File: config.mk
export PLATFORM = ihp-sg13g2
export DESIGN_NAME = mseq_qpsk_gen
export DESIGN_NICKNAME = d
export VERILOG_FILES = /design/src/rtl/mseq_qpsk_gen.sv
export SDC_FILE = /design/constraint.sdc
export NUM_CORES = 1
export LEC_CHECK = 0
export ABC_CLOCK_PERIOD_IN_PS = 1600
export BUFFER_PORTS_ARGS = -buffer_cell sg13g2_buf_2
export CORE_MARGIN = 25
export CORE_UTILIZATION = 53
export DETAILED_ROUTE_END_ITERATION = 8
export GPL_TIMING_DRIVEN = 0
export PLACE_DENSITY = 0.8
export SYNTH_ARGS = -nofsm -noshare
export SYNTH_HDL_FRONTEND = slang
export SYNTH_SLANG_ARGS = --single-unit
File: constraint.sdc
create_clock -name CLK_50MHZ -period 1.6 [get_ports CLK_50MHZ]
set_clock_uncertainty 0.2 [all_clocks]
set_input_delay 0.32 -clock CLK_50MHZ [delete_from_list [all_inputs] [get_ports CLK_50MHZ]]
set_output_delay 0.32 -clock CLK_50MHZ [all_outputs]
set_load 0.02 [all_outputs]
File: src/rtl/mseq_qpsk_gen.sv
// Maximal-length sequence generator with serial-bit or QPSK-dibit output.
// Optional macro MSEQ_LOCKUP_RECOVER_EN: reseed automatically from an all-zero state.
module mseq_qpsk_gen #(
  parameter int unsigned           WIDTH    = 5,
  parameter logic [WIDTH-1:0]      TAPS_DEF = WIDTH'(5'b10010),
  parameter logic [WIDTH-1:0]      SEED_DEF = WIDTH'(5'b10101),
  parameter logic [7:0]            AMP      = 8'd100
) (
  input  logic             CLK_50MHZ,
  input  logic             RST_N,
  input  logic             en,
  input  logic             load,
  input  logic [WIDTH-1:0] load_taps,
  input  logic [WIDTH-1:0] load_seed,
  input  logic             mode,
  output logic             out_bit,
  output logic             out_valid,
  output logic [7:0]       sym_i,
  output logic [7:0]       sym_q,
  output logic             sym_valid,
  output logic             period_pulse,
  output logic             lockup
);

  localparam logic [WIDTH-1:0] CntMax = {{(WIDTH-1){1'b1}}, 1'b0};
  localparam logic [7:0]       PosAmp = AMP;
  localparam logic [7:0]       NegAmp = ~AMP + 8'd1;

  logic [WIDTH-1:0] state_q, state_d;
  logic [WIDTH-1:0] taps_q, taps_d;
  logic [WIDTH-1:0] cnt_q, cnt_d;
  logic             phase_q, phase_d;
  logic             ibit_q, ibit_d;
  logic             mode_q;
  logic             out_bit_q, out_bit_d;
  logic             out_valid_q, out_valid_d;
  logic [7:0]       sym_i_q, sym_i_d;
  logic [7:0]       sym_q_q, sym_q_d;
  logic             sym_valid_q, sym_valid_d;
  logic             period_q, period_d;
  logic             lockup_q, lockup_d;
  logic             fb;
  logic             phase_eff;

  always_comb begin
    fb          = ^(state_q & taps_q);
    // A mode change since last cycle discards any half-built symbol.
    phase_eff   = (mode == mode_q) ? phase_q : 1'b0;
    state_d     = state_q;
    taps_d      = taps_q;
    cnt_d       = cnt_q;
    phase_d     = mode ? phase_eff : 1'b0;
    ibit_d      = ibit_q;
    out_bit_d   = out_bit_q;
    out_valid_d = 1'b0;
    sym_i_d     = sym_i_q;
    sym_q_d     = sym_q_q;
    sym_valid_d = 1'b0;
    period_d    = 1'b0;

    if (load) begin
      taps_d  = load_taps;
      state_d = load_seed;
      cnt_d   = '0;
      phase_d = 1'b0;
    end
`ifdef MSEQ_LOCKUP_RECOVER_EN
    else if (state_q == '0) begin
      state_d = SEED_DEF;
      cnt_d   = '0;
      phase_d = 1'b0;
    end
`endif
    else if (en) begin
      state_d     = {state_q[WIDTH-2:0], fb};
      out_bit_d   = state_q[WIDTH-1];
      out_valid_d = 1'b1;
      if (cnt_q == CntMax) begin
        cnt_d    = '0;
        period_d = 1'b1;
      end else begin
        cnt_d = cnt_q + 1'b1;
      end
      if (mode) begin
        if (!phase_eff) begin
          ibit_d  = state_q[WIDTH-1];
          phase_d = 1'b1;
        end else begin
          sym_i_d     = ibit_q ? NegAmp : PosAmp;
          sym_q_d     = state_q[WIDTH-1] ? NegAmp : PosAmp;
          sym_valid_d = 1'b1;
          phase_d     = 1'b0;
        end
      end
    end

    lockup_d = (state_d == '0);
  end

  always_ff @(posedge CLK_50MHZ) begin
    if (!RST_N) begin
      state_q     <= SEED_DEF;
      taps_q      <= TAPS_DEF;
      cnt_q       <= '0;
      phase_q     <= 1'b0;
      ibit_q      <= 1'b0;
      mode_q      <= 1'b0;
      out_bit_q   <= 1'b0;
      out_valid_q <= 1'b0;
      sym_i_q     <= '0;
      sym_q_q     <= '0;
      sym_valid_q <= 1'b0;
      period_q    <= 1'b0;
      lockup_q    <= 1'b0;
    end else begin
      state_q     <= state_d;
      taps_q      <= taps_d;
      cnt_q       <= cnt_d;
      phase_q     <= phase_d;
      ibit_q      <= ibit_d;
      mode_q      <= mode;
      out_bit_q   <= out_bit_d;
      out_valid_q <= out_valid_d;
      sym_i_q     <= sym_i_d;
      sym_q_q     <= sym_q_d;
      sym_valid_q <= sym_valid_d;
      period_q    <= period_d;
      lockup_q    <= lockup_d;
    end
  end

  assign out_bit      = out_bit_q;
  assign out_valid    = out_valid_q;
  assign sym_i        = sym_i_q;
  assign sym_q        = sym_q_q;
  assign sym_valid    = sym_valid_q;
  assign period_pulse = period_q;
  assign lockup       = lockup_q;

endmodule

# Word level (Yosys, flattened, before mapping)
# Index checks and enable logic that the tools add are counted.
[word_totals] elab_cells=43 out_inout_bits=21 regBits=39
[classes] muxes=13 n_eq_ne=2 addsub=1 reduce_logical=8 bitwise_logic=6
[ops] op="8-bit 2-to-1 mux" count=2
[ops] op="5-bit 2-to-1 mux" count=3
[ops] op="1-bit 2-to-1 mux" count=8
[ops] op="4-bit AND reduction" count=2
[ops] op="5-bit by 1-bit adder with 5-bit output (second input constant)" count=1
[ops] op="5-bit bitwise AND" count=1
[ops] op="5-bit == test (second input constant)" count=1
[ops] op="5-bit zero test" count=1
[ops] op="1-bit NOT" count=5
[ops] op="5-bit XOR reduction" count=1
[ops] op="4-bit OR reduction" count=1
[ops] op="3-bit OR reduction" count=1
[ops] op="2-bit AND reduction" count=1
[ops] op="2-bit OR reduction" count=1
[ops] op="1-bit == test" count=1

# Longest topological paths before layout
# Gate-level depths: netlist (run 1).
[depth] word_depth=5 ltp_mapped=7

# Worst setup path after synthesis (run 1)
# OpenSTA, ideal clock, no wires.
[synth_timing] kind="input -> register" from="input en" to="register lockup_q (netlist: lockup)" arrival_time_ns=0.948 stages=6 required_time_ns=1.282 setup_slack_ns=0.334 cell_sequence="buf_16 > mux2_1 > o21ai_1 > nand2_2 > nor4_2 > and3_1"
[synth_between] elab_chain_cells=3
[synth_lines] item="from (decl)" line_no="11" text="input logic en,"
[synth_lines] item="5-bit 2-to-1 mux" line_no="74" text="else if (en) begin"
[synth_lines] item="5-bit 2-to-1 mux" line_no="61" text="if (load) begin"
[synth_lines] item="5-bit zero test" line_no="97" text="lockup_d = (state_d == '0);"
[synth_lines] item="to (signal assigned)" line_no="128" text="lockup_q <= lockup_d;"
[synth_lines] item="to (decl)" line_no="41" text="logic lockup_q, lockup_d;"
# No other way between the ends.
# A chain may end at the register's enable or synchronous reset.

# Final worst setup path (run 1)
[layout_timing] from="input en" to="register sym_i_q[4] (netlist: sym_i[4])"
[layout_between] elab_chain_cells=1
[layout_lines] item="4-bit AND reduction (no source line)"
[layout_lines] item="to (signal assigned)" line_no="124" text="sym_i_q <= sym_i_d;"
[layout_lines] item="to (decl)" line_no="37" text="logic [7:0] sym_i_q, sym_i_d;"
# No other way between the ends.

==> run metrics, run 1 <==
Max Cap Violations 0; synth-to-layout area growth 22.5%; DIE AREA 0.0142 mm2; via count of the first global-routing pass 1167; worst-path maximum fanout 8; sequential cell fraction of total power 0.760; Cell Pwr Density 408 mW/mm2; via count 1067; Worst Path Arrival 1.26 ns; Slew Limit Fails 0; RSZ-0062 raised after global routing false; Tmin final between 1 and 1.5 ns; core area ~0.0044 mm2; share of the synthesized area in the top cell type 0.539; area post-placement 0.00307 mm2; clock tree buffer depth 2; Buf/Inv on CP 3; GRT Metal3 Usage 0.0765; insertion delay to the later sink of the worst-skew pair 0.21 ns; wire per inst between 20 and 25 um; VDD IR max 3.45 mV; max-fanout violation count 0; initial drt markers 56; sw power 204 uW; Distinct cells, synth 28; Critical Path End sym_i[4]; final worst path period share 0.851; # setup viols final 0; Final nets ~230; Register-to-Register Path Depth 5; Root Buffer buf_2; Ports 36; commonest non-fill, non-tap cell in the layout buf_2; initial antenna violation count 0; Yosys reg bits 28; ANT cells 0; Setup Buffers After CTS 0; share of layout cells above drive strength 1 0.185; RR Startpoint state_q[4]; Worst R2R Setup Slack 0.43 ns; Fmax 734 MHz; Critical Path RT 1.50 ns; synthesized instance count about 150; most frequent cells in the layout 35 x buf_2, 28 x dfrbpq_1, 28 x tiehi; delay-heaviest family, CP simple AND/OR/NAND/NOR gates; leading area contributor after synthesis dfrbpq_1; Routed WL 4540 um; Hold WC Path Type primary input to flop; pin count of the biggest net entering global routing 9; n_taps 0; synth top area cells dfrbpq_1 54%, mux2_1 7.1%, nand2_1 5.4%, buf_1 4.0%, a21oi_1 3.9%; Logic pwr share 0.084; depth of the CTS H-tree 2; vias per cell between 4 and 5; Setup CP Type primary input to flop; count of synthesis-stage warnings from yosys 1; biggest cell delay along the critical path roughly 0.22 ns; chip width 119 um; total count of hold-check failures in the final report 0; Global Route Metal2 Usage 0.117; port bufs 30; HPWL Detailed 3740 um; Synth Area per Inst 17.4 um2; Leak 94.4 nW; Post-CTS Resized 0; GPL Wtd Cong around 0.52; CP startpoint en; Metal4 Resource Use GR 0; Worst Setup End Kind flop; reg2reg end lockup; Sw Ratio 0.160; critical path depth 7; status finished clean; Clk pwr share 0.157; worst slew pin tran 0.187 ns; sequential share of the synthesized area 0.539; Synth Flop Type dfrbpq_1; TNS Setup 0 ns; Worst setup SP type primary input; CTS sink count 28; Initial Utilization 0.577; hold bufs inserted after CTS 0; mapped cell area 0.00255 mm2; gr usage total 0.0472; Most Crowded Layer GR Metal2; CP Cell Sequence buf_16 > buf_1 > nor2b_2 > nand4_1 > buf_4 > mux2_1 > and2_1; DR pass1 iterations 4; post-route ant nets 0; first-pass GRT wire length 7370 um; CP max-delay cell nor2b_2; clock transition at the registers of the reported paths 0.07 ns; number of cell rows 17; DRC 0; Pwr Total 1.27 mW; Max transition margin 0.925; TritonCTS Buffers 5; Die Y around 120 um; Pint 1.07 mW; CTS tree built; post-route design area 0.00312 mm2; GRT overflow 0
-- kinds of logic after synthesis --
group,after synthesis,synth area share
XOR/XNOR,4,0.0228
multiplexers,10,0.0713
other,2,0.00570
flip-flops,28,0.539
AND/OR/NAND/NOR,63,0.221
buffers and inverters,22,0.0763
AO/OA/AOI/OAI,17,0.0641
-- synth_stat cells, types with 2 or more instances --
master,instances
dfrbpq_1,28
nand2_1,19
buf_1,14
a21oi_1,11
mux2_1,10
nand2b_1,9
and2_1,7
nor2_1,7
inv_1,6
nand3_1,6
and3_1,3
nor3_1,3
o21ai_1,3
or2_1,3
a22oi_1,2
xnor2_1,2
xor2_1,2
-- how the worst min path moves through the flow --
stage                   start  cells after the start  slack (ns)         end
finish                  RST_N                      2        0.06  state_q[4]
floorplan           taps_q[0]                      2        0.08   taps_q[0]
global placement     sym_q[2]                      2        0.09    sym_q[2]
detailed placement   sym_q[2]                      2         0.1    sym_q[2]
CTS                     RST_N                      2        0.06  state_q[4]
global route            RST_N                      2        0.06  state_q[4]
-- flip-flops by register name, indices dropped and copies added (netlist names) --
signal,cells
ibit_q,1
cnt_q,5
period_pulse,1
lockup,1
state_q,5
taps_q,5
sym_i,2
mode_q,1
out_valid,1
phase_q,1
out_bit,1
sym_valid,1
sym_q,3
-- power by group through the flow --
stage | registers, mW | logic (mW) | clock network, mW
3_5_place_dp | 0.986 | 0.105 | 0
4_1_cts | 0.966 | 0.105 | 0.206
6_report | 0.967 | 0.106 | 0.200
3_3_place_gp | 0.985 | 0.0987 | 0
5_1_grt | 0.965 | 0.120 | 0.232
2_1_floorplan | 0.984 | 0.0738 | 0
-- layer usage --
| layer | vias up | routed length, um |
|---|---|---|
| Metal1 | 604 | - |
| Metal3 | 13 | 2080 |
| Metal4 | 0 | 29 |
| Metal5 | - | 0 |
| Metal2 | 450 | 2430 |
-- per-stage QoR --
stage / setup WS (ns) / utilization / instances / hold slack, ns
floorplan: 0.334 / - / 176 / 0.0837
global placement: 0.199 / 0.688 / 206 / 0.0885
detailed placement: 0.00434 / 0.696 / 211 / 0.0951
CTS: 0.230 / 0.707 / 216 / 0.0598
global route: 0.181 / 0.707 / 216 / 0.0557
finish: 0.238 / 0.707 / 216 / 0.0637
-- cell type report --
class	count	area, um2
timing repair buffer	35	308
clock buffer	5	45.4
sequential	28	1370
tie	32	232
inverter	6	32.7
fill	224	1290
multi-input combinational	94	965
buffer	16	161
Note: power is estimated with default switching activity, not from simulation.
==> inputs of run 2 (changes only) <==
HOLD_SLACK_MARGIN = 0.12   (was default)
==> run metrics, run 2 (synthesized netlist as in run 1, its figures left out) <==
status finished clean (unchanged); Root Buffer buf_2 (unchanged); top flop regs cnt_q: 5 flops, state_q: 5 flops, taps_q: 5 flops (unchanged); worst-path maximum fanout 6 (was 8); initial antenna violation count 0 (unchanged); RR Startpoint cnt_q[3] (was state_q[4]); Worst setup SP type primary input (unchanged); most frequent cells in the layout 36 x buf_2, 28 x dfrbpq_1, 28 x tiehi (was 35 x buf_2, 28 x dfrbpq_1, 28 x tiehi); Sw Ratio 0.161 (was 0.160); Pwr Total 1.29 mW (was 1.27 mW); Setup Buffers After CTS 0 (unchanged); post-route ant nets 0 (unchanged); final worst path period share 0.974 (was 0.851); Initial Utilization 0.577 (unchanged); via count of the first global-routing pass 1220 (was 1167); worst slew pin tran 0.193 ns (was 0.187 ns); Critical Path RT 1.50 ns (about the same); via count 1094 (was 1067); Worst Hold Depth 2 (unchanged); initial drt markers 60 (was 56); Worst Path Arrival 1.46 ns (was 1.26 ns); worst hold margin 0.121 ns (was 0.0637 ns); Routed WL 4700 um (was 4540 um); wire per inst 20.8 um (was 21.0 um); Buf/Inv on CP 3 (unchanged); core area 0.00441 mm2 (unchanged); DRC 0 (unchanged); Hold WC Path Type flop to flop (was primary input to flop); area post-placement 0.00307 mm2 (unchanged); clock tree buffer depth 2 (unchanged); depth of the CTS H-tree 2 (unchanged); reg2reg end cnt_q[1] (was lockup); Hold Path End out_bit (was state_q[4]); Die Y 119 um (unchanged); ANT cells 0 (unchanged); Slew Limit Fails 0 (unchanged); GRT overflow 0 (unchanged); HP Start out_bit (was RST_N); RSZ-0062 raised after global routing false (unchanged); Register-to-Register Path Depth 6 (was 5); gr usage total 0.0485 (was 0.0472); delay-heaviest family, CP buffers and inverters (was simple AND/OR/NAND/NOR gates); Tmin final 1.56 ns (was 1.36 ns); commonest non-fill, non-tap cell in the layout buf_2 (unchanged); sequential cell fraction of total power 0.751 (was 0.760); Worst R2R Setup Slack 0.17 ns (was 0.43 ns); number of cell rows 17 (unchanged); synth-to-layout area growth 28.9% (was 22.5%); HPWL Detailed 3740 um (unchanged); Max transition margin 0.923 (was 0.925); TNS Setup 0 ns (unchanged); max-fanout violation count 0 (unchanged); Worst Setup End Kind flop (unchanged); # setup viols final 0 (unchanged); Pint 1.08 mW (was 1.07 mW); VDD IR max 2.74 mV (was 3.45 mV); Fmax 642 MHz (was 734 MHz); Core Util, Final 0.744 (was 0.707); Max Cap Violations 0 (unchanged); CP max-delay cell dlygate4sd3_1 (was nor2b_2); biggest cell delay along the critical path 0.40 ns (was 0.22 ns); share of layout cells above drive strength 1 0.181 (was 0.185); sw power 207 uW (was 204 uW); CP Cell Sequence dlygate4sd3_1 > buf_2 > nand2b_1 > nor3_1 > dlygate4sd3_1 (was buf_16 > buf_1 > nor2b_2 > nand4_1 > buf_4 > mux2_1 > and2_1); DR pass1 iterations 4 (unchanged); vias per cell 4.84 (was 4.94); Setup CP Type primary input to flop (unchanged); DIE AREA 0.0142 mm2 (unchanged); CTS tree built (unchanged); TritonCTS Buffers 5 (unchanged); Clk pwr share 0.156 (was 0.157); pin count of the biggest net entering global routing 9 (unchanged); Ports 36 (unchanged); chip width 119 um (unchanged); CTS sink count 28 (unchanged); Leak 89.8 nW (was 94.4 nW); clock transition at the registers of the reported paths 0.08 ns (was 0.07 ns); port bufs 30 (unchanged); n_taps 0 (unchanged); most used cell, CP dlygate4sd3_1; first-pass GRT wire length 7630 um (was 7370 um); Final nets 243 (was 233); post-route design area 0.00328 mm2 (was 0.00312 mm2); GPL Wtd Cong 0.523 (unchanged); Logic pwr share 0.093 (was 0.084); Cell Pwr Density 392 mW/mm2 (was 408 mW/mm2); insertion delay to the later sink of the worst-skew pair 0.21 ns (about the same); total count of hold-check failures in the final report 0 (unchanged)
[run 2: worst reg2reg max path: cells and delay by family, from the launching register on]
kind	cells	stage delay [ns]
buffers and inverters	1	0.39
DFF	1	0.23
and+or+nand+nor	5	0.51
[run 2: power by group through the flow]
stage | combinational, mW | sequential (mW) | clock [mW]
detailed placement | 0.105 | 0.986 | 0
global route | 0.133 | 0.965 | 0.232
CTS | 0.117 | 0.966 | 0.206
global placement | 0.0987 | 0.985 | 0
finish | 0.120 | 0.966 | 0.200
floorplan | 0.0738 | 0.984 | 0
[run 2: area by class of cell]
cell class                      instances  area (um2)
Buffer                                 16         161
Multi-Input combinational cell         94         965
Timing Repair Buffer                   45         474
Clock buffer                            5        45.4
Tie cell                               32         232
Fill cell                             201        1130
Sequential cell                        28        1370
Inverter                                6        32.7
[run 2: layer usage]
layer	wire length, um	track usage	vias up
Metal1	-	-	622
Metal2	2580	0.121	463
Metal3	2110	0.0777	9
Metal4	20	0	0
Metal5	0	0	-
[run 2: repair_timing]
action	CTS	global route
setup endpoints to repair	0	8
endpoints found under the hold margin	10	0
hold buffers	10	0
gates resized for setup	0	1
[run 2: stage by stage]
step,setup WS (ns),std cells
final,0.0421,226
after global routing,0.0271,226
after global placement,0.199,206
after detailed placement,0.00434,211
after CTS,0.0340,226
after floorplan,0.334,176
[run 2: worst max path at each step]
stage / from / end / slack, ns / cells after the start
3_5_place_dp: en / sym_q[4] / 0.004 / 7
4_1_cts: RST_N / state_q[2] / 0.03 / 7
5_1_grt: RST_N / cnt_q[1] / 0.03 / 5
6_report: RST_N / cnt_q[1] / 0.04 / 5
2_1_floorplan: en / lockup / 0.33 / 6
3_3_place_gp: load / lockup / 0.20 / 5
==> inputs of run 3 (changes only) <==
CORE_UTILIZATION = 45   (was 53)
PLACE_DENSITY = 0.7   (was 0.8)
==> run metrics, run 3 (synthesized netlist as in run 1, its figures left out) <==
gr usage total 0.0437 (was 0.0485); final worst path period share 0.906 (was 0.974); Metal2 WL 2500 um (was 2580 um); reg2reg end lockup (was cnt_q[1]); port bufs 30 (unchanged); GPL Wtd Cong 0.522 (was 0.523); Routed WL 4720 um (was 4700 um); TritonCTS Buffers 5 (unchanged); depth of the CTS H-tree 2 (unchanged); Leak 142 nW (was 89.8 nW); initial drt markers 44 (was 60); Critical Path RT 1.48 ns (was 1.50 ns); Final nets 243 (unchanged); Metal3 WL post-DR 2180 um (was 2110 um); Initial Utilization 0.476 (was 0.577); CTS sink count 28 (unchanged); worst slew pin tran 0.177 ns (was 0.193 ns); Cell Pwr Density 407 mW/mm2 (was 392 mW/mm2); first-pass GRT wire length 7590 um (was 7630 um); DRC 0 (unchanged); Fmax 690 MHz (was 642 MHz); Worst Hold Depth 2 (unchanged); initial antenna violation count 0 (unchanged); clock transition at the registers of the reported paths 0.05 ns (was 0.08 ns); Tmin final 1.45 ns (was 1.56 ns); GRT overflow 0 (unchanged); VDD IR max 1.82 mV (was 2.74 mV); Worst R2R Setup Slack 0.44 ns (was 0.17 ns); share of layout cells above drive strength 1 0.181 (unchanged); Max Cap Violations 0 (unchanged); DIE AREA 0.0157 mm2 (was 0.0142 mm2); Max transition margin 0.929 (was 0.923); most frequent cells in the layout 31 x buf_2, 28 x dfrbpq_1, 28 x tiehi (was 36 x buf_2, 28 x dfrbpq_1, 28 x tiehi); Core Util, Final 0.619 (was 0.744); Worst setup SP type primary input (unchanged); Register-to-Register Path Depth 5 (was 6); via count of the first global-routing pass 1210 (was 1220); number of cell rows 19 (was 17); vias per cell 4.96 (was 4.84); pin count of the biggest net entering global routing 9 (unchanged); Die Y 125 um (was 119 um); synth-to-layout area growth 30.0% (was 28.9%); ANT cells 0 (unchanged); via count 1121 (was 1094); HPWL Detailed 3840 um (was 3740 um); worst-path maximum fanout 8 (was 6); CTS tree built (unchanged); insertion delay to the later sink of the worst-skew pair 0.19 ns (was 0.21 ns); n_taps 0 (unchanged); Placed Instances 211 (unchanged); Metal4 WL 36 um (was 20 um); Hold WC Path Type flop to flop (unchanged); Worst Setup End Kind flop (unchanged); Setup CP Type primary input to flop (unchanged); Hold Path End sym_q[2] (was out_bit); Slew Limit Fails 0 (unchanged); RSZ-0062 raised after global routing false (unchanged); status finished clean (unchanged); max-fanout violation count 0 (unchanged); RR Startpoint state_q[4] (was cnt_q[3]); post-route insts no fill 226 (unchanged); Worst Path Arrival 1.33 ns (was 1.46 ns); # setup viols final 0 (unchanged); total count of hold-check failures in the final report 0 (unchanged); commonest non-fill, non-tap cell in the layout buf_2 (unchanged); uppermost layer routed Metal4 (unchanged); core area 0.00534 mm2 (was 0.00441 mm2); clock tree buffer depth 2 (unchanged); wire per inst 20.9 um (was 20.8 um); post-route ant nets 0 (unchanged); TNS Setup 0 ns (unchanged); Root Buffer buf_4 (was buf_2); top flop regs cnt_q: 5 flops, state_q: 5 flops, taps_q: 5 flops (unchanged); fill count 297 (was 201); chip width 125 um (was 119 um); DR pass1 iterations 4 (unchanged); Ports 36 (unchanged); HP Start sym_q[2] (was out_bit)
## run 3: changes by cell type in the layout (fill, tap and decap cells not counted)
cell / change
buf_2: -5
buf_4: +5
## run 3: critical path: stages
cell and delay, ns:
buf_2 0.07, buf_1 0.10, buf_2 0.14, inv_1 0.08
buf_1 0.16, a21oi_1 0.09, dlygate4sd3_1 0.38
## run 3: area by class of cell
cell class | count | area [um2] | area share
Sequential cell | 28 | 1370 | 0.414
Multi-Input combinational cell | 94 | 965 | 0.292
Timing Repair Buffer | 45 | 474 | 0.143
Tie cell | 32 | 232 | 0.0702
Buffer | 16 | 161 | 0.0488
Clock buffer | 5 | 72.6 | 0.0219
Inverter | 6 | 32.7 | 0.00987
## run 3: timing repair
| item | 4_1_cts | 5_1_grt |
|---|---|---|
| hold buffers | 10 | 0 |
| endpoints found under the setup margin | 0 | 2 |
| resized for setup | 0 | 1 |
| setup buffers | 0 | 0 |
| hold endpoints to repair | 9 | 0 |
## run 3: how the worst max path moves through the flow
stage	startpoint	endpoint	slack [ns]	cells past startpoint
after global routing	RST_N	taps_q[0]	0.02	7
after CTS	RST_N	taps_q[0]	0.06	7
after detailed placement	en	sym_q[4]	0.04	7
after floorplan	en	lockup	0.33	6
after global placement	load	lockup	0.19	5
final	RST_N	taps_q[0]	0.15	7
## run 3: per-stage QoR
stage / area [um2] / power (mW) / hold WS [ns] / worst slack (ns)
final: 3310 / 1.35 / 0.121 / 0.151
after CTS: 3310 / 1.36 / 0.125 / 0.0606
after global routing: 3310 / 1.39 / 0.132 / 0.0154
after global placement: 3040 / 1.09 / 0.0889 / 0.195
after floorplan: 2760 / 1.06 / 0.0837 / 0.334
after detailed placement: 3070 / 1.09 / 0.101 / 0.0392
## run 3: report_power, final
part | internal (mW) | switching, mW | total [mW]
combinational | 0.0640 | 0.0576 | 0.122
clock | 0.116 | 0.136 | 0.251
sequential | 0.962 | 0.0119 | 0.974
total | 1.14 | 0.205 | 1.35
## run 3: per-layer routing
| layer | vias to the layer above | track usage |
|---|---|---|
| Metal2 | 481 | 0.109 |
| Metal3 | 9 | 0.0702 |
| Metal1 | 631 | - |
| Metal5 | - | 0 |
| Metal4 | 0 | 0 |
